**src/rtl/clk_period_meas.sv**
```systemverilog
// rtl/clk_period_meas.sv - half-period meter for an async square wave; optional duty outputs via CLK_PERIOD_MEAS_DUTY_EN
module clk_period_meas #(
    parameter int CNT_W    = 16,
    parameter int TIMEOUT  = 1000,
    parameter int TOL      = 1,
    parameter int LOCK_CNT = 4
) (
    input  logic             clk,
    input  logic             reset,
    input  logic             sig_in,
    output logic [CNT_W-1:0] half_period,
    output logic             period_valid,
    output logic             locked,
    output logic             timeout
`ifdef CLK_PERIOD_MEAS_DUTY_EN
    ,
    output logic [CNT_W-1:0] high_time,
    output logic [CNT_W-1:0] low_time
`endif
);

    localparam int MW = $clog2(LOCK_CNT + 1);
    localparam logic [CNT_W-1:0] CNT_MAX   = '1;
    localparam logic [CNT_W-1:0] TIMEOUT_C = CNT_W'(TIMEOUT);
    localparam logic [CNT_W-1:0] TOL_C     = CNT_W'(TOL);
    localparam logic [MW-1:0]    LOCK_C    = MW'(LOCK_CNT);

    typedef enum logic [1:0] {IDLE, MEAS, LOCKED} state_t;

    state_t           state_q, state_d;
    logic             sync1_q, sync1_d;
    logic             sync2_q, sync2_d;
    logic             dly_q, dly_d;
    logic [CNT_W-1:0] cnt_q, cnt_d;
    logic [CNT_W-1:0] prev_q, prev_d;
    logic             have_prev_q, have_prev_d;
    logic [MW-1:0]    match_q, match_d;
    logic [CNT_W-1:0] half_period_q, half_period_d;
    logic             period_valid_q, period_valid_d;
    logic             locked_q, locked_d;
    logic             timeout_q, timeout_d;
`ifdef CLK_PERIOD_MEAS_DUTY_EN
    logic [CNT_W-1:0] high_time_q, high_time_d;
    logic [CNT_W-1:0] low_time_q, low_time_d;
`endif

    logic             edge_det;
    logic [CNT_W-1:0] diff;
    logic             is_match;
    logic [MW-1:0]    match_inc;

    assign edge_det  = sync2_q ^ dly_q;
    assign diff      = (cnt_q >= prev_q) ? (cnt_q - prev_q) : (prev_q - cnt_q);
    assign is_match  = have_prev_q && (diff <= TOL_C);
    assign match_inc = match_q + MW'(1);

    // Next-state: synchronizer, interval counter, measurement/lock FSM, timeout
    always_comb begin
        state_d        = state_q;
        sync1_d        = sig_in;
        sync2_d        = sync1_q;
        dly_d          = sync2_q;
        prev_d         = prev_q;
        have_prev_d    = have_prev_q;
        match_d        = match_q;
        half_period_d  = half_period_q;
        period_valid_d = 1'b0;
        locked_d       = locked_q;
        timeout_d      = 1'b0;
`ifdef CLK_PERIOD_MEAS_DUTY_EN
        high_time_d    = high_time_q;
        low_time_d     = low_time_q;
`endif
        if (edge_det) begin
            cnt_d = CNT_W'(1);
        end else if (cnt_q == CNT_MAX) begin
            cnt_d = cnt_q;
        end else begin
            cnt_d = cnt_q + CNT_W'(1);
        end

        case (state_q)
            IDLE: begin
                // First interval after leaving IDLE is partial, so nothing is reported
                if (edge_det) begin
                    state_d     = MEAS;
                    have_prev_d = 1'b0;
                    match_d     = '0;
                    locked_d    = 1'b0;
                end
            end
            MEAS, LOCKED: begin
                if (edge_det) begin
                    half_period_d  = cnt_q;
                    period_valid_d = 1'b1;
                    prev_d         = cnt_q;
                    have_prev_d    = 1'b1;
`ifdef CLK_PERIOD_MEAS_DUTY_EN
                    if (dly_q && !sync2_q) begin
                        high_time_d = cnt_q;
                    end else begin
                        low_time_d = cnt_q;
                    end
`endif
                    if (is_match) begin
                        if (state_q == MEAS) begin
                            match_d = match_inc;
                            if (match_inc == LOCK_C) begin
                                state_d  = LOCKED;
                                locked_d = 1'b1;
                            end
                        end
                    end else begin
                        match_d  = '0;
                        state_d  = MEAS;
                        locked_d = 1'b0;
                    end
                end else if (cnt_q == TIMEOUT_C) begin
                    timeout_d   = 1'b1;
                    locked_d    = 1'b0;
                    match_d     = '0;
                    have_prev_d = 1'b0;
                    state_d     = IDLE;
                end
            end
            default: state_d = IDLE;
        endcase
    end

    // State register with asynchronous clear
    always_ff @(posedge clk or negedge reset) begin
        if (!reset) begin
            state_q        <= IDLE;
            sync1_q        <= 1'b0;
            sync2_q        <= 1'b0;
            dly_q          <= 1'b0;
            cnt_q          <= '0;
            prev_q         <= '0;
            have_prev_q    <= 1'b0;
            match_q        <= '0;
            half_period_q  <= '0;
            period_valid_q <= 1'b0;
            locked_q       <= 1'b0;
            timeout_q      <= 1'b0;
`ifdef CLK_PERIOD_MEAS_DUTY_EN
            high_time_q    <= '0;
            low_time_q     <= '0;
`endif
        end else begin
            state_q        <= state_d;
            sync1_q        <= sync1_d;
            sync2_q        <= sync2_d;
            dly_q          <= dly_d;
            cnt_q          <= cnt_d;
            prev_q         <= prev_d;
            have_prev_q    <= have_prev_d;
            match_q        <= match_d;
            half_period_q  <= half_period_d;
            period_valid_q <= period_valid_d;
            locked_q       <= locked_d;
            timeout_q      <= timeout_d;
`ifdef CLK_PERIOD_MEAS_DUTY_EN
            high_time_q    <= high_time_d;
            low_time_q     <= low_time_d;
`endif
        end
    end

    assign half_period  = half_period_q;
    assign period_valid = period_valid_q;
    assign locked       = locked_q;
    assign timeout      = timeout_q;
`ifdef CLK_PERIOD_MEAS_DUTY_EN
    assign high_time    = high_time_q;
    assign low_time     = low_time_q;
`endif

endmodule

```
**config.mk**
```make
export PLATFORM = ihp-sg13g2
export DESIGN_NAME = clk_period_meas
export DESIGN_NICKNAME = d
export VERILOG_FILES = /design/src/rtl/clk_period_meas.sv
export SDC_FILE = /design/constraint.sdc
export NUM_CORES = 1
export LEC_CHECK = 0
export ABC_AREA = 1
export BUFFER_PORTS_ARGS = -buffer_cell sg13g2_buf_2
export CORE_MARGIN = 22
export CORE_UTILIZATION = 45
export DETAILED_ROUTE_END_ITERATION = 10
export PLACE_DENSITY = 0.65
export SYNTH_ARGS = -nofsm -noshare
export SYNTH_HDL_FRONTEND = slang
export SYNTH_SLANG_ARGS = --single-unit
```
**constraint.sdc**
```tcl
create_clock -name clk -period 3 [get_ports clk]
set_clock_uncertainty 0.05 [all_clocks]
set_input_delay 0.45 -clock clk [delete_from_list [all_inputs] [get_ports clk]]
set_output_delay 0.45 -clock clk [all_outputs]
set_load 0.02 [all_outputs]
```
**ihp-sg13g2_excerpts/config.mk**
```make
# Excerpt of ihp-sg13g2/config.mk
# The design's config.mk overrides what is set with ?=.
export DONT_USE_CELLS += \
sg13g2_lgcp_1 \
sg13g2_sighold \
sg13g2_slgcp_1 \
sg13g2_dfrbp_2
export MIN_ROUTING_LAYER    ?= Metal2
export MAX_ROUTING_LAYER    ?= Metal5
```
**ihp-sg13g2_excerpts/tech.lef**
```lef
# Excerpt of ihp-sg13g2/lef/sg13g2_tech.lef
LAYER Metal1
  TYPE ROUTING ;
  DIRECTION HORIZONTAL ;
  PITCH 0.42 ;
  WIDTH 0.16 ;
END Metal1
LAYER Metal2
  TYPE ROUTING ;
  DIRECTION VERTICAL ;
  PITCH 0.48 ;
  WIDTH 0.20 ;
END Metal2
LAYER Metal3
  TYPE ROUTING ;
  DIRECTION HORIZONTAL ;
  PITCH 0.42 ;
  WIDTH 0.20 ;
END Metal3
LAYER Metal4
  TYPE ROUTING ;
  DIRECTION VERTICAL ;
  PITCH 0.48 ;
  WIDTH 0.20 ;
END Metal4
LAYER Metal5
  TYPE ROUTING ;
  DIRECTION HORIZONTAL ;
  PITCH 0.42 ;
  WIDTH 0.20 ;
END Metal5
# Excerpt of ihp-sg13g2/lef/sg13g2_stdcell.lef
SITE CoreSite
  CLASS CORE ;
  SIZE 0.48 BY 3.78 ;
END CoreSite
```
**ihp-sg13g2_excerpts/setRC.tcl**
```tcl
# Excerpt of ihp-sg13g2/setRC.tcl
# kohm/um and pF/um, for estimates until the routed wires are extracted.
set_layer_rc -layer Metal2 -resistance 2.53519E-03 -capacitance 1.69121E-04
set_layer_rc -layer Metal3 -resistance 1.54329E-03 -capacitance 1.82832E-04
set_layer_rc -layer Metal4 -resistance 6.31424E-04 -capacitance 1.66454E-04
set_layer_rc -layer Metal5 -resistance 6.84051E-04 -capacitance 8.57431E-05
set_wire_rc -signal -resistance 2.07259E-03 -capacitance 1.73072E-04
set_wire_rc -clock -resistance 2.48603E-03 -capacitance 1.44812E-04
```
**ihp-sg13g2_excerpts/cells.lib**
```liberty
/* Parts of the Liberty data used for synthesis and timing (excerpt, values as in the source).
   Cells: for some kinds of gate, the type with the most total area after synthesis (run 1). It also
   covers part of the worst setup path after synthesis (run 1). Delay tables are given for some arcs
   of that path. Further tables are examples, with their first few index points only. Other cells,
   attributes and tables are omitted. */
/* ihp-sg13g2/lib/sg13g2_stdcell_typ_1p20V_25C.lib */
library (sg13g2_stdcell_typ_1p20V_25C) {
  delay_model : table_lookup;
  capacitive_load_unit (1,pf);
  leakage_power_unit : "1pW";
  time_unit : "1ns";
  voltage_unit : "1V";
  input_threshold_pct_fall : 50;
  input_threshold_pct_rise : 50;
  nom_temperature : 25;
  nom_voltage : 1.2;
  output_threshold_pct_fall : 50;
  output_threshold_pct_rise : 50;
  slew_lower_threshold_pct_fall : 20;
  slew_lower_threshold_pct_rise : 20;
  slew_upper_threshold_pct_fall : 80;
  slew_upper_threshold_pct_rise : 80;
  operating_conditions (sg13g2_stdcell_typ_1p20V_25C) {
    process : 1;
    temperature : 25;
    voltage : 1.2;
  }
  lu_table_template (TIMING_DELAY_7x7ds1) {
    variable_1 : input_net_transition;
    variable_2 : total_output_net_capacitance;
  }
  power_lut_template (passive_POWER_7x1ds1) {
    variable_1 : input_transition_time;
  }
  cell (sg13g2_dfrbpq_1) {
    area : 48.9888;
    cell_leakage_power : 510.516;
    pin (Q) {
      direction : "output";
      function : "IQ";
      timing () {
        related_pin : "CLK";
        timing_sense : non_unate;
        timing_type : rising_edge;
        cell_rise (TIMING_DELAY_7x7ds1) {
          index_1 ("0.0186, 0.0966, 0.174, 0.3294, 0.6408, 1.263, 2.5074");
          index_2 ("0.001, 0.0234, 0.039, 0.0648, 0.108, 0.18, 0.3");
          values ( \
            "0.156312, 0.221556, 0.264872, 0.336742, 0.456284, 0.655461, 0.98727", \
            "0.193883, 0.259702, 0.303134, 0.374646, 0.494267, 0.693571, 1.02603", \
            "0.219552, 0.28525, 0.328671, 0.400172, 0.519756, 0.718981, 1.05283", \
            "0.258003, 0.323679, 0.367198, 0.438686, 0.558207, 0.75734, 1.0894", \
            "0.313349, 0.378983, 0.422406, 0.494019, 0.613563, 0.812697, 1.14462", \
            "0.389671, 0.455303, 0.498808, 0.570266, 0.689911, 0.889149, 1.22102", \
            "0.492522, 0.55849, 0.601935, 0.673454, 0.793027, 0.992345, 1.32417" \
          );
        }
      }
    }
    pin (CLK) {
      direction : "input";
      capacitance : 0.00276968;
      internal_power () {
        rise_power (passive_POWER_7x1ds1) {
          index_1 ("0.0186, 0.0966, 0.174");
          values ( \
            "0.0110468, 0.0106605, 0.0106869" \
          );
        }
      }
    }
    pin (D) {
      direction : "input";
      capacitance : 0.00141962;
    }
    pin (RESET_B) {
      direction : "input";
      capacitance : 0.00508666;
    }
    ff (IQ,IQN) {
      clear : "RESET_B'";
      clocked_on : "CLK";
      next_state : "D";
    }
  }
  cell (sg13g2_nand2_1) {
    area : 7.2576;
    cell_leakage_power : 81.2456;
    pin (Y) {
      direction : "output";
      function : "!(A*B)";
    }
    pin (A) {
      direction : "input";
      capacitance : 0.00288593;
    }
    pin (B) {
      direction : "input";
      capacitance : 0.00297812;
    }
  }
  cell (sg13g2_nand2b_1) {
    area : 9.072;
    pin (Y) {
      direction : "output";
      function : "!(!A_N*B)";
      timing () {
        related_pin : "B";
        timing_sense : negative_unate;
        timing_type : combinational;
        cell_fall (TIMING_DELAY_7x7ds1) {
          index_1 ("0.0186, 0.0966, 0.174, 0.3294, 0.6408, 1.263, 2.5074");
          index_2 ("0.001, 0.0234, 0.039, 0.0648, 0.108, 0.18, 0.3");
          values ( \
            "0.0378554, 0.132506, 0.196462, 0.302053, 0.478916, 0.773413, 1.26427", \
            "0.0611691, 0.167966, 0.232847, 0.338875, 0.515902, 0.81089, 1.30158", \
            "0.0754259, 0.198831, 0.266945, 0.37446, 0.551809, 0.846785, 1.33795", \
            "0.0940075, 0.24977, 0.326231, 0.441276, 0.622631, 0.918241, 1.40941", \
            "0.118875, 0.329258, 0.423382, 0.556032, 0.754215, 1.0608, 1.55492", \
            "0.15409, 0.447406, 0.570418, 0.737968, 0.97323, 1.31611, 1.83709", \
            "0.205912, 0.609021, 0.783527, 1.00924, 1.31097, 1.72908, 2.32408" \
          );
        }
      }
    }
    pin (A_N) {
      direction : "input";
      capacitance : 0.00224218;
    }
    pin (B) {
      direction : "input";
      capacitance : 0.00302537;
    }
  }
  cell (sg13g2_nor2_1) {
    area : 7.2576;
    pin (Y) {
      direction : "output";
      function : "!(A+B)";
      timing () {
        related_pin : "B";
        timing_sense : negative_unate;
        timing_type : combinational;
        cell_fall (TIMING_DELAY_7x7ds1) {
          index_1 ("0.0186, 0.0966, 0.174, 0.3294, 0.6408, 1.263, 2.5074");
          index_2 ("0.001, 0.0234, 0.039, 0.0648, 0.108, 0.18, 0.3");
          values ( \
            "0.0219387, 0.0737406, 0.108211, 0.165142, 0.260506, 0.419373, 0.68405", \
            "0.0431965, 0.119781, 0.157191, 0.215366, 0.310773, 0.469518, 0.734276", \
            "0.0545436, 0.154157, 0.198188, 0.261703, 0.359724, 0.518755, 0.783124", \
            "0.0688692, 0.205559, 0.262306, 0.339533, 0.449556, 0.615191, 0.880689", \
            "0.0873237, 0.280785, 0.358076, 0.459941, 0.597672, 0.790102, 1.0737", \
            "0.10902, 0.384406, 0.495475, 0.63532, 0.822689, 1.06863, 1.40788", \
            "0.131103, 0.515321, 0.67762, 0.882984, 1.14255, 1.48329, 1.92656" \
          );
        }
      }
    }
    pin (A) {
      direction : "input";
      capacitance : 0.00304068;
    }
    pin (B) {
      direction : "input";
      capacitance : 0.00291906;
    }
  }
  cell (sg13g2_o21ai_1) {
    area : 9.072;
    cell_leakage_power : 126.64;
    pin (Y) {
      direction : "output";
      function : "!((A1+A2)*B1)";
    }
    pin (A1) {
      direction : "input";
      capacitance : 0.00337155;
    }
    pin (A2) {
      direction : "input";
      capacitance : 0.0033406;
    }
    pin (B1) {
      direction : "input";
      capacitance : 0.00320963;
    }
  }
}
```
; Word level (Yosys, flattened, before mapping)
; Index checks and enable logic that the tools add are counted.
[word_totals]
reg_bits = 44
latchBits = 0
mem_bits_rw = 0
rom_bits = 0
input_bits = 3
memories = 0
[op_classes]
add_sub_neg = 4
mul = 0
n_div = 0
order_cmp = 2
eq_ne = 10
shift = 0
muxes = 30
bitwise_logic = 1
n_reduce_logical = 9
[ops]
columns = op, count
row1 = $mux 16, 3
row2 = $sub 16x16->16, 2
row3 = $add 16x1->16 const B, 1
row4 = $eq 16x10->1 const B, 1
row5 = $eq 16x16->1 const B, 1
row6 = $ge 16x16->1, 1
row7 = $le 16x1->1 const B, 1
row8 = $mux 3, 5
row9 = $mux 1, 12
row10 = $mux 2, 6
row11 = $ne 4x4->1 const B, 2
row12 = $reduce_and 4->1, 2
row13 = $pmux 3 s2, 1
row14 = $reduce_and 5->1, 1
row15 = $ne 2x2->1 const B, 2
row16 = $pmux 1 s2, 2
row17 = $pmux 2 s2, 1
row18 = $add 3x1->3 const B, 1
row19 = $eq 3x3->1 const B, 1
row20 = $ne 3x3->1 const B, 1
row21 = $reduce_and 3->1, 1
row22 = $eq 2x1->1 const B, 1
row23 = $eq 2x2->1 const B, 1
row24 = $logic_not 2->1, 1
row25 = 5 further kinds, 5

; Logic depth before layout (Yosys ltp)
; Gate-level depths: netlist (run 1).
[depth]
depth_word = 7
ltp_mapped = 31
mapped_depth_nobuf = 30

; Least setup slack after synthesis (run 1)
; Ideal clock, no wire load.
[synth_timing]
path_kind = register -> register
start = reg half_period[2] (netlist name)
end = reg match_q[0]
arrival_ns = 1.858
required_time_ns = 2.822
path_slack_ns = 0.965
path_stages_with_launch = 24
synth_period_minus_slack_ns = 2.035
cell_sequence = dfrbpq_1 -> xor2_1 -> nor2_2 -> nand2_2 -> nand2_2 -> nand2_2 -> nand2_2 -> nand2_2 -> nand2_2 -> nand2_2 -> nand2_2 -> buf_8 -> buf_16 -> o21ai_1 -> nor2_1 -> nor2_2 -> nand2_1 -> nor3_2 -> nand3_1 -> nand2_2 -> nand2_2 -> nor2_2 -> nand2b_1 -> o21ai_1
[synth_rtl]
columns = item, line
row1 = to (signal assigned), 157  ; match_q <= match_d;
row2 = to (decl), 37  ; logic [MW-1:0] match_q, match_d;

; Worst setup path after layout (run 1)
[layout_timing]
start = reg cnt_q[13]
end = reg state_q[0]
[layout_via]
elab_chain_len = 7
elab_cells_between_ends = 14
[layout_lines]
columns = item, line
row1 = from (decl), 34  ; logic [CNT_W-1:0] cnt_q, cnt_d;
row2 = from (signal assigned), 154  ; cnt_q <= cnt_d;
row3 = $sub 16x16->16 or $ge 16x16->1 (tied branches), 53  ; assign diff = (cnt_q >= prev_q) ? (cnt_q - prev_q) : (prev_q - cnt_q);
row4 = $mux 16, 53
row5 = $le 16x1->1, 54  ; assign is_match = have_prev_q && (diff <= TOL_C);
row6 = $logic_and 1x1->1, 54
row7 = $mux 2, 105  ; if (is_match) begin
row8 = $mux 2, 93  ; if (edge_det) begin
row9 = $pmux 2 s2, 82  ; case (state_q)
row10 = to (signal assigned), 150  ; state_q <= state_d;
row11 = to (decl), 30  ; state_t state_q, state_d;
; Parallel ways exist; a longest one is shown, timed or not.
; A chain may end at the register's enable or synchronous reset.

; Use of the excerpt's cells after synthesis (run 1)
[synth_cells_by_type]
columns = lib_cell, count, area_um2
row1 = dfrbpq_1, 44, 2155.5
row2 = nand2_1, 110, 798.3
row3 = o21ai_1, 43, 390.1
row4 = nor2_1, 47, 341.1
row5 = nand2b_1, 8, 72.6
row6 = types not in the excerpt (27), 280, 2556.5
row7 = total, 532, 6314.1

; Cell delays on the worst setup path before layout (run 1)
; Ideal clock, no wire load.
[synth_path_start]
path_kind = register -> register
launch_clock_arrival_ns = 0.0000
[synth_arcs]
columns = lib_cell, arc, edges, in_slew_ns, load_pF, arc_delay_ns, t_out_ns
row1 = dfrbpq_1, CLK -> Q, rise -> rise, 0.0000, 0.0318, 0.2356, 0.2356
row2 = xor2_1, A -> X, rise -> rise, 0.1365, 0.0118, 0.1854, 0.4210
row3 = nor2_2, A -> Y, rise -> fall, 0.1313, 0.0109, 0.0770, 0.4980
row4 = nand2_2, A -> Y, fall -> rise, 0.0496, 0.0057, 0.0356, 0.5336
row5 = nand2_2, A -> Y, rise -> fall, 0.0359, 0.0110, 0.0553, 0.5889
row6 = nand2_2, A -> Y, fall -> rise, 0.0521, 0.0057, 0.0362, 0.6251
row7 = nand2_2, A -> Y, rise -> fall, 0.0283, 0.0083, 0.0468, 0.6720
row8 = nand2_2, A -> Y, fall -> rise, 0.0398, 0.0057, 0.0329, 0.7049
row9 = nand2_2, A -> Y, rise -> fall, 0.0326, 0.0077, 0.0469, 0.7518
row10 = nand2_2, A -> Y, fall -> rise, 0.0395, 0.0263, 0.0655, 0.8173
row11 = nand2_2, A -> Y, rise -> fall, 0.0688, 0.0142, 0.0739, 0.8912
row12 = buf_8, A -> X, fall -> fall, 0.0675, 0.0461, 0.1024, 0.9936
row13 = buf_16, A -> X, fall -> fall, 0.0341, 0.0374, 0.0770, 1.0705
row14 = o21ai_1, A2 -> Y, fall -> rise, 0.0235, 0.0059, 0.0951, 1.1656
row15 = nor2_1, B -> Y, rise -> fall, 0.0977, 0.0055, 0.0587, 1.2243
row16 = nor2_2, B -> Y, fall -> rise, 0.0463, 0.0031, 0.0452, 1.2694
row17 = nand2_1, B -> Y, rise -> fall, 0.0363, 0.0058, 0.0613, 1.3308
row18 = nor3_2, A -> Y, fall -> rise, 0.0497, 0.0031, 0.0892, 1.4200
row19 = nand3_1, C -> Y, rise -> fall, 0.0618, 0.0055, 0.0992, 1.5192
row20 = nand2_2, A -> Y, fall -> rise, 0.0736, 0.0117, 0.0529, 1.5721
row21 = nand2_2, A -> Y, rise -> fall, 0.0526, 0.0112, 0.0612, 1.6333
row22 = nor2_2, B -> Y, fall -> rise, 0.0507, 0.0155, 0.0873, 1.7206
row23 = nand2b_1, B -> Y, rise -> fall, 0.0852, 0.0032, 0.0679, 1.7884
row24 = o21ai_1, A2 -> Y, fall -> rise, 0.0400, 0.0014, 0.0695, 1.8579
[synth_path_end]
arrival_ns = 1.8579
required_time_ns = 2.8224
path_slack_ns = 0.9646

==> out/metrics.yaml, run 1 <==
detailed_routing:
  firstDrtPassIters: 4
  drt_iter0_markers: 152
  drt_wl_total_um: 11300
  ant_nets: 0
  routedWlPerCell_um: 19.7
  vias_per_cell: 5.71
  drcViolationCount: 0
  vias: 3283
grt:
  grt_max_degree: 9
  grt_antenna_before_repair: 0
  metal2_usage_pct: 15.7
  metal4_usage_pct: 0
  grt_most_used_layer: "Metal2"
  grt_pass1_vias: 3220
  gr-usage-metal3_pct: 9.33
  grt_usage_pct: 6.07
  grt_pass1_wl_um: 18500
  grt_overflow: 0
job:
  drv_cap: 0
synth:
  seq_area_frac_synth_pct: 34.1
  netlist_area_um2: 6310
  syn-instance-count: 532
  ys_types: 32
  synth_seq_cells: 44
  synth_top_cell_area_share_pct: 34.1
  synth_fp_nets: 535
  synth_area_leaders: "dfrbpq_1 34%, nand2_1 13%, nand2_2 6.6%, o21ai_1 6.2%, inv_1 5.5%"
  ys_warn_count: 1
  synth_flop_cell: "dfrbpq_1"
  avgSynthCellArea_um2: 11.9
  synth_largest_area_cell: "dfrbpq_1"
floorplan:
  taps: 0
  io_pins: 22
  die_h_um: 162
  initial_core_util_pct: 45.6
  core_area_um2: 13800
  rows: 31
  fp.dieW_um: 162
  dieArea_um2: 26400
clock_network:
  cts_num_sinks: 44
  root_buffer: "buf_4"
  postCtsSetupBuffers: 0
  ctsLongestPathBuffers: 2
  hold_buffers: 0
  clkTransAtPathRegs_ns: 0.04
  cts_tree: "built"
  cts_buffers: 9
  htree_levels: 3
  cts_resized: 0
  clk_latency_ns: 0.23
placed_design:
  port_buffers: 21
  dp_hpwl_um: 9470
  gp_congestion: 0.473
  place_area_um2: 6510
worst_setup_path:
  crit_slowest_cell: "dfrbpq_1"
  worstSetupPathType: "register to register"
  crit_family: "simple AND/OR/NAND/NOR gates"
  cp_num_buf_inv: 3
  reg2reg_from: "cnt_q[13]"
  required_ns: 3.06
  crit_path_start_kind: "register"
  slowest_delay_ns: 0.23
  critPathCaptureType: "register"
  worstPathArrival_ns: 2.55
  cp_max_fo: 8
  crit_start: "cnt_q[13]"
  crit_top_cell: "nand2_2"
timing:
  period_needed_ns: 2.50
  hold_viol: 0
  worst-slew-pin-transition_ns: 0.277
  tns_ns: 0
  setup_viol: 0
  rsz0062_at_grt: "false"
  finalCritPeriodShare_pct: 83.2
  finalMaxSlewViolations: 0
  fanout_violations: 0
  clock.fmax_mhz: 401
  slew_headroom_pct: 89.0
finish:
  area_growth_pct: 5.49
  nFillCells: 872
  final_area_um2: 6660
  fin_nets: 576
  layout-drive-gt1-share_pct: 23.3
  antennaDiodeCount: 0
hold_path:
  hp-start: "sync1_q"
  min_path_type: "register to register"
pwr:
  internal_power_mw: 1.39
  p_switching_uw: 773
  sequentialPowerShare_pct: 44.9
  power.leakage_nw: 472
  swShare_pct: 35.7
  peakVddDrop_uv: 3700
  p_per_area_nw_per_um2: 325
  pwr-share-comb_pct: 43.7
  pwr-share-clk_pct: 11.4
status:
  status: "finished, final reports clean"
-- cell usage after synthesis (7+ instances only) --
cell type / number
nand2b_1: 8
nand2_1: 110
nor2_2: 32
nor2_1: 47
dfrbpq_1: 44
nand2_2: 38
inv_2: 20
nand3_1: 36
a21oi_1: 33
inv_4: 8
inv_1: 64
o21ai_1: 43
nor2b_1: 7
-- power by group through the flow --
stage / combinational (mW) / sequential (mW) / clock (mW)
6_report: 0.945 / 0.972 / 0.247
5_1_grt: 1.07 / 0.983 / 0.277
4_1_cts: 0.948 / 0.974 / 0.255
3_5_place_dp: 0.945 / 0.984 / 0
3_3_place_gp: 0.939 / 0.982 / 0
2_1_floorplan: 0.696 / 1.01 / 0
-- worst paths after layout --
path / end / slack [ns] / cells past startpoint
setup / recovery: state_q[0] / 0.50 / 26
hold / removal: dly_d / 0.15 / 0
setup reg to reg: state_q[0] / 0.50 / 26
hold reg to reg: dly_d / 0.15 / 0
max in group asynchronous: half_period[0] / 1.77 / 4
min in group asynchronous: match_q[2] / 0.39 / 1
-- layout make-up --
cell class | count | area (um^2) | share of cell area, %
clock inverter | 4 | 21.8 | 0.327
clock buffer | 9 | 131 | 1.96
multi-input combinational | 387 | 3450 | 51.8
timing repair buffer | 39 | 323 | 4.85
inverter | 92 | 581 | 8.72
sequential | 44 | 2160 | 32.4
-- state kept, by name (all words and copies together), names as in the netlist --
name          count
have_prev_q       1
period_valid      1
timeout           1
state_q           2
dly_d             1
half_period      16
cnt_q            16
sync1_q           1
dly_q             1
match_q           3
locked            1
-- worst reg2reg max path, stage delays in order (launching register included) --
cell and delay, ns:
dfrbpq_1 0.23, inv_4 0.06, nand2_2 0.05, inv_1 0.05, nor2_2 0.09, nand2_2 0.08, nor2_1 0.12, and2_1 0.15
nand2_2 0.12, nand2_2 0.10, buf_1 0.19, nand2_1 0.11, nand3_1 0.08, nand2_2 0.07, nand2_1 0.05, nand2_1 0.05
nand2_1 0.04, nand2_1 0.05, nor2b_1 0.08, nand3_1 0.13, nand2_2 0.08, nand2_2 0.07, nor2_1 0.07, nor2b_1 0.07
nand2_2 0.04, nand2_1 0.05, nand2_1 0.03
-- metrics by stage --
step	util [%]	hold slack (ns)	total power, mW	cells	setup slack (ns)
final	48.1	0.155	2.16	575	0.504
after global routing	48.1	0.169	2.33	575	0.211
after CTS	48.1	0.157	2.18	575	0.486
after detailed placement	47.0	0.139	1.93	562	0.498
after global placement	47.0	0.138	1.92	562	0.564
after floorplan	-	0.134	1.71	532	0.965
-- cells by family (layout without fill, tap and decap cells) --
family                    after synthesis  count (layout)  synth area share, %
buffers and inverters                 101             144                 11.2
xor gates and xnor gates                5               5                 1.15
and+or+nand+nor                       300             300                 41.3
AOI/OAI and AO/OA                      82              82                 12.2
DFF                                    44              44                 34.1
-- placed cells by master (no fill, tap or decap), types with 2 or more instances in the layout --
master    instances
nand2_1         110
inv_1            68
nor2_1           47
dfrbpq_1         44
o21ai_1          43
nand2_2          38
nand3_1          36
a21oi_1          33
nor2_2           32
buf_2            22
inv_2            20
buf_1            17
buf_4             9
inv_4             8
nand2b_1          8
nor2b_1           7
and2_1            5
nor4_1            4
nand3b_1          4
xnor2_1           3
nand4_1           3
a21o_1            3
xor2_1            2
nor2b_2           2
a21oi_2           2
-- metal layers --
| layer | vias to the layer above | part of all wire, % | wire length [um] |
|---|---|---|---|
| Metal4 | 0 | 3.3 | 376 |
| Metal2 | 1441 | 54 | 6170 |
| Metal3 | 59 | 42 | 4790 |
| Metal5 | - | 0 | 0 |
| Metal1 | 1783 | - | - |
(Power assumes the default switching activity.)
==> run 2, diff against run 1 <==
clock period = 2.5 ns   (was 3 ns; I/O delays follow)
==> run 2 against run 1 <==
  * Sequential cell count did not move
  * Non-clock buffer count rose by 20
  * Fmax rose by 8.2%
  * Critical path type unchanged
  * Via count rose by 3.2%
==> out/metrics.yaml, run 2 (synthesis gave the netlist of run 1 again) <==
grt:
  grt_pass1_wl_um: 19400
  grt_antenna_before_repair: 0
  grt_max_degree: 9
  grt_overflow: 0
  grt_pass1_vias: 3348
  grt_usage_pct: 6.31
clock_network:
  cts_buffers: 9
  hold_buffers: 0
  htree_levels: 3
  ctsLongestPathBuffers: 2
  clkTransAtPathRegs_ns: 0.05
  cts_num_sinks: 44
  root_buffer: "buf_4"
  clk_latency_ns: 0.24
  cts_tree: "built"
finish:
  regArea_um2: 2180
  nFillCells: 854
  layout-drive-gt1-share_pct: 27.9
  area_growth_pct: 9.74
  antennaDiodeCount: 0
  final_util_pct: 50.1
  multi_input_area_um2: 3480
  final_common_cell: "nand2_1"
  fin_nets: 596
  final_cell_mix: "106 x nand2_1, 66 x inv_1, 43 x o21ai_1, 42 x nor2_1, 42 x nand2_2"
pwr:
  peakVddDrop_uv: 4680
  p_per_area_nw_per_um2: 388
  internal_power_mw: 1.71
  sequentialPowerShare_pct: 43.7
  swShare_pct: 36.6
  pwr-share-clk_pct: 11.5
  total_power_mw: 2.69
  power.leakage_nw: 462
  pwr-share-comb_pct: 44.8
  p_switching_uw: 984
timing:
  finalCritPeriodShare_pct: 92.3
  worst-slew-pin-transition_ns: 0.335
  slew_headroom_pct: 86.6
  finalMaxSlewViolations: 0
  fanout_violations: 0
  worst_slack_ns: 0.193
  period_needed_ns: 2.31
  setup_viol: 0
  rsz0062_at_grt: "true"
  hold_viol: 0
  clock.fmax_mhz: 433
detailed_routing:
  ant_nets: 0
  vias: 3388
  firstDrtPassIters: 4
  routedWlPerCell_um: 20.0
  drt_wl_total_um: 11900
  drt_iter0_markers: 204
  vias_per_cell: 5.69
  drcViolationCount: 0
floorplan:
  initial_core_util_pct: 45.6
  taps: 0
  die_h_um: 162
  core_area_um2: 13800
  rows: 31
  dieArea_um2: 26400
  fp.dieW_um: 162
  io_pins: 22
worst_setup_path:
  required_ns: 2.55
  slowest_delay_ns: 0.22
  cp_num_buf_inv: 4
  cp_max_fo: 7
  crit_family: "simple AND/OR/NAND/NOR gates"
  worstPathArrival_ns: 2.36
  crit_path_start_kind: "register"
  worstSetupPathType: "register to register"
  crit_slowest_cell: "dfrbpq_1"
  crit_top_cell: "nand2_2"
  critPathCaptureType: "register"
placed_design:
  dp_hpwl_um: 9550
  gp_congestion: 0.470
  port_buffers: 21
  pre_cts_ws_ns: 0.0222
hold_path:
  min_path_type: "register to register"
job:
  drv_cap: 0
status:
  status: "finished, final reports clean"
run 2: changes by cell type in the layout (fill, tap and decap cells not counted), sizes merged:
cell / delta
buf: +20
run 2: power by group through the flow:
stage	combinational [mW]	sequential, mW	clock (mW)
5_1_grt	1.36	1.19	0.341
2_1_floorplan	0.835	1.21	0
6_report	1.21	1.18	0.308
3_3_place_gp	1.14	1.18	0
3_5_place_dp	1.15	1.18	0
4_1_cts	1.15	1.17	0.314
run 2: repair_timing:
action / CTS / global route
setup buffers: 0 / 19
setup endpoints to repair: 0 / 14
gates resized for setup: 0 / 32
run 2: worst reg2reg max path: stages (launching register included):
cell,delay (ns)
dfrbpq_1,0.22
inv_4,0.05
nand2_2,0.05
inv_1,0.04
nor2_2,0.08
nand2_2,0.09
nor2_2,0.09
and2_1,0.12
nand2_2,0.08
nand2_2,0.08
buf_8,0.10
nand2b_1,0.08
nand3_1,0.05
buf_4,0.10
nand2_2,0.06
nand2_2,0.04
nand2_2,0.04
nor2_2,0.04
nand2_1,0.05
nor2_1,0.06
nand3_1,0.12
nand2_2,0.08
nand2_2,0.08
nor2_2,0.12
nand2b_1,0.08
o21ai_1,0.09
run 2: layer usage:
layer	wire length (um)	share of wire, %	track usage, %	vias to the layer above
Metal1	-	-	-	1820
Metal3	5070	43	9.84	62
Metal2	6580	55	16.1	1506
Metal4	265	2.2	0	0
Metal5	0	0	0	-
run 2: worst paths after layout:
| path | start | to | slack (ns) | cells past startpoint |
|---|---|---|---|---|
| worst max-delay path | cnt_q[12] | match_q[0] | 0.19 | 25 |
| worst min-delay path | sync1_q | dly_d | 0.15 | 0 |
| worst max register to register | cnt_q[12] | match_q[0] | 0.19 | 25 |
| worst min register to register | sync1_q | dly_d | 0.15 | 0 |
| max in group asynchronous | reset | half_period[2] | 1.50 | 3 |
| min in group asynchronous | reset | locked | 0.31 | 1 |
run 2: through the flow:
stage / setup TNS, ns / hold slack, ns / area [um^2] / std cells
finish: 0 / 0.147 / 6930 / 595
global route: -0.0369 / 0.142 / 6930 / 595
CTS: 0 / 0.149 / 6680 / 576
detailed placement: 0 / 0.137 / 6520 / 563
global placement: 0 / 0.140 / 6520 / 563
floorplan: 0 / 0.134 / 6310 / 532
run 2: area by class of cell:
class                   count  share of cell area, %
repair buffers             59                   7.59
clock buffers               9                   1.89
inverters                  92                   8.48
flip-flops and latches     44                   31.5
clock inverters             4                  0.314
multi-input cells         387                   50.2
==> run 3, diff against run 2 <==
CORE_ASPECT_RATIO = 1.1   (was default)
==> run 3 against run 2 <==
  * Register-to-register slack about the same
  * Non-clock buffer count decreased by 12
  * First-iteration DRC count decreased by 14%
  * Sequential cell count unchanged
  * Die area about the same
  * Sequential share of layout area increased by 0.58 points
  * Total power decreased by 2.7%
  * Final cell count decreased by 2.0%
  * Setup slack improved by 0.0051 ns
  * Hold slack improved by 0.0044 ns
  * Clock power decreased by 4%
==> out/metrics.yaml, run 3 (synthesis gave the netlist of run 1 again) <==
floorplan:
  dieArea_um2: 26400
  die_h_um: 168
  rows: 32
  core_area_um2: 13600
  initial_core_util_pct: 46.3
  fp.dieW_um: 157
  taps: 0
  io_pins: 22
clock_network:
  cts_buffers: 9
  ctsLongestPathBuffers: 2
  cts_num_sinks: 44
  hold_buffers: 0
  clk_latency_ns: 0.23
  clkTransAtPathRegs_ns: 0.05
  root_buffer: "buf_4"
  htree_levels: 3
  cts_tree: "built"
finish:
  final_common_cell: "nand2_1"
  area_growth_pct: 7.13
  final_area_um2: 6760
  final_util_pct: 49.6
  fin_cells: 583
  antennaDiodeCount: 0
  fin_nets: 584
  layout-drive-gt1-share_pct: 25.4
  final_cell_mix: "109 x nand2_1, 67 x inv_1, 45 x nor2_1, 43 x o21ai_1, 39 x nand2_2"
timing:
  finalCritPeriodShare_pct: 92.1
  period_needed_ns: 2.30
  finalMaxSlewViolations: 0
  slew_headroom_pct: 84.9
  hold_ws_ns: 0.151
  clock.fmax_mhz: 434
  setup_viol: 0
  worst_slack_ns: 0.198
  fanout_violations: 0
  hold_viol: 0
  worst-slew-pin-transition_ns: 0.378
  tns_ns: 0
worst_setup_path:
  required_ns: 2.55
  critPathCaptureType: "register"
  worstSetupPathType: "register to register"
  cp_max_fo: 8
  crit_path_start_kind: "register"
  worstPathArrival_ns: 2.35
grt:
  grt_pass1_wl_um: 18800
  grt_max_degree: 9
  grt_overflow: 0
  grt_antenna_before_repair: 0
  grt_usage_pct: 6.11
  grt_pass1_vias: 3397
placed_design:
  port_buffers: 21
  dp_hpwl_um: 9390
  dpl.cell_count: 564
  place_area_um2: 6530
  gp_congestion: 0.474
  pre_cts_ws_ns: 0.0714
pwr:
  power.leakage_nw: 453
  total_power_mw: 2.62
  peakVddDrop_uv: 9730
  p_per_area_nw_per_um2: 387
detailed_routing:
  vias: 3337
  drcViolationCount: 0
  drt_wl_total_um: 11500
  drt_iter0_markers: 176
  routedWlPerCell_um: 19.6
  vias_per_cell: 5.72
  ant_nets: 0
  firstDrtPassIters: 4
status:
  status: "finished, final reports clean"
hold_path:
  min_path_type: "register to register"
job:
  drv_cap: 0
==> run 3: power by group <==
part	switching, mW	internal [mW]	total [mW]
combinational	0.705	0.445	1.15
sequential	0.0745	1.10	1.17
clock	0.158	0.137	0.296
==> run 3: cell type report <==
type                       count  area, um^2
fill                         859        6880
multi-input combinational    387        3460
sequential                    44        2170
inverter                      92         582
timing repair buffer          47         401
clock buffer                   9         131
clock inverter                 4        21.8
==> run 3: path summary, 6_finish.rpt <==
kind | startpoint | end | slack, ns | cells after the start
max in group asynchronous | reset | half_period[2] | 1.41 | 4
worst min-delay path | sync1_q | dly_d | 0.15 | 0
worst max-delay path | cnt_q[14] | match_q[2] | 0.20 | 23
min in group asynchronous | reset | cnt_q[15] | 0.32 | 1
worst min register to register | sync1_q | dly_d | 0.15 | 0
worst max register to register | cnt_q[14] | match_q[2] | 0.20 | 23
==> run 3: repair_timing <==
item / in CTS / in global routing
endpoints found under the setup margin: 0 / 15
gates resized for setup: 0 / 14
hold endpoints to repair: 0 / 0
setup buffers: 0 / 6
==> run 3: worst max-delay path: stages, from the launching register on <==
cell      delay, ns
dfrbpq_1       0.25
inv_4          0.06
nand2_2        0.04
inv_1          0.04
nor2_2         0.07
nand2_1        0.10
nor2_2         0.09
and2_1         0.14
nand2_2        0.09
nand2_2        0.10
buf_1          0.11
nand2_1        0.06
o21ai_1        0.08
nand2_2        0.09
nand2_1        0.04
nor2b_2        0.10
nand2_1        0.05
nor2_1         0.06
nand3_1        0.12
nand2_2        0.08
nand2_2        0.07
nor2_2         0.11
o21ai_1        0.07
o21ai_1        0.09
==> run 3: routing by layer <==
layer | wire (um) | track usage [%] | vias to the layer above
Metal1 | - | - | 1791
Metal2 | 6100 | 15.4 | 1467
Metal3 | 4790 | 9.43 | 77
Metal4 | 559 | 0.260 | 2
Metal5 | 6 | 0 | -
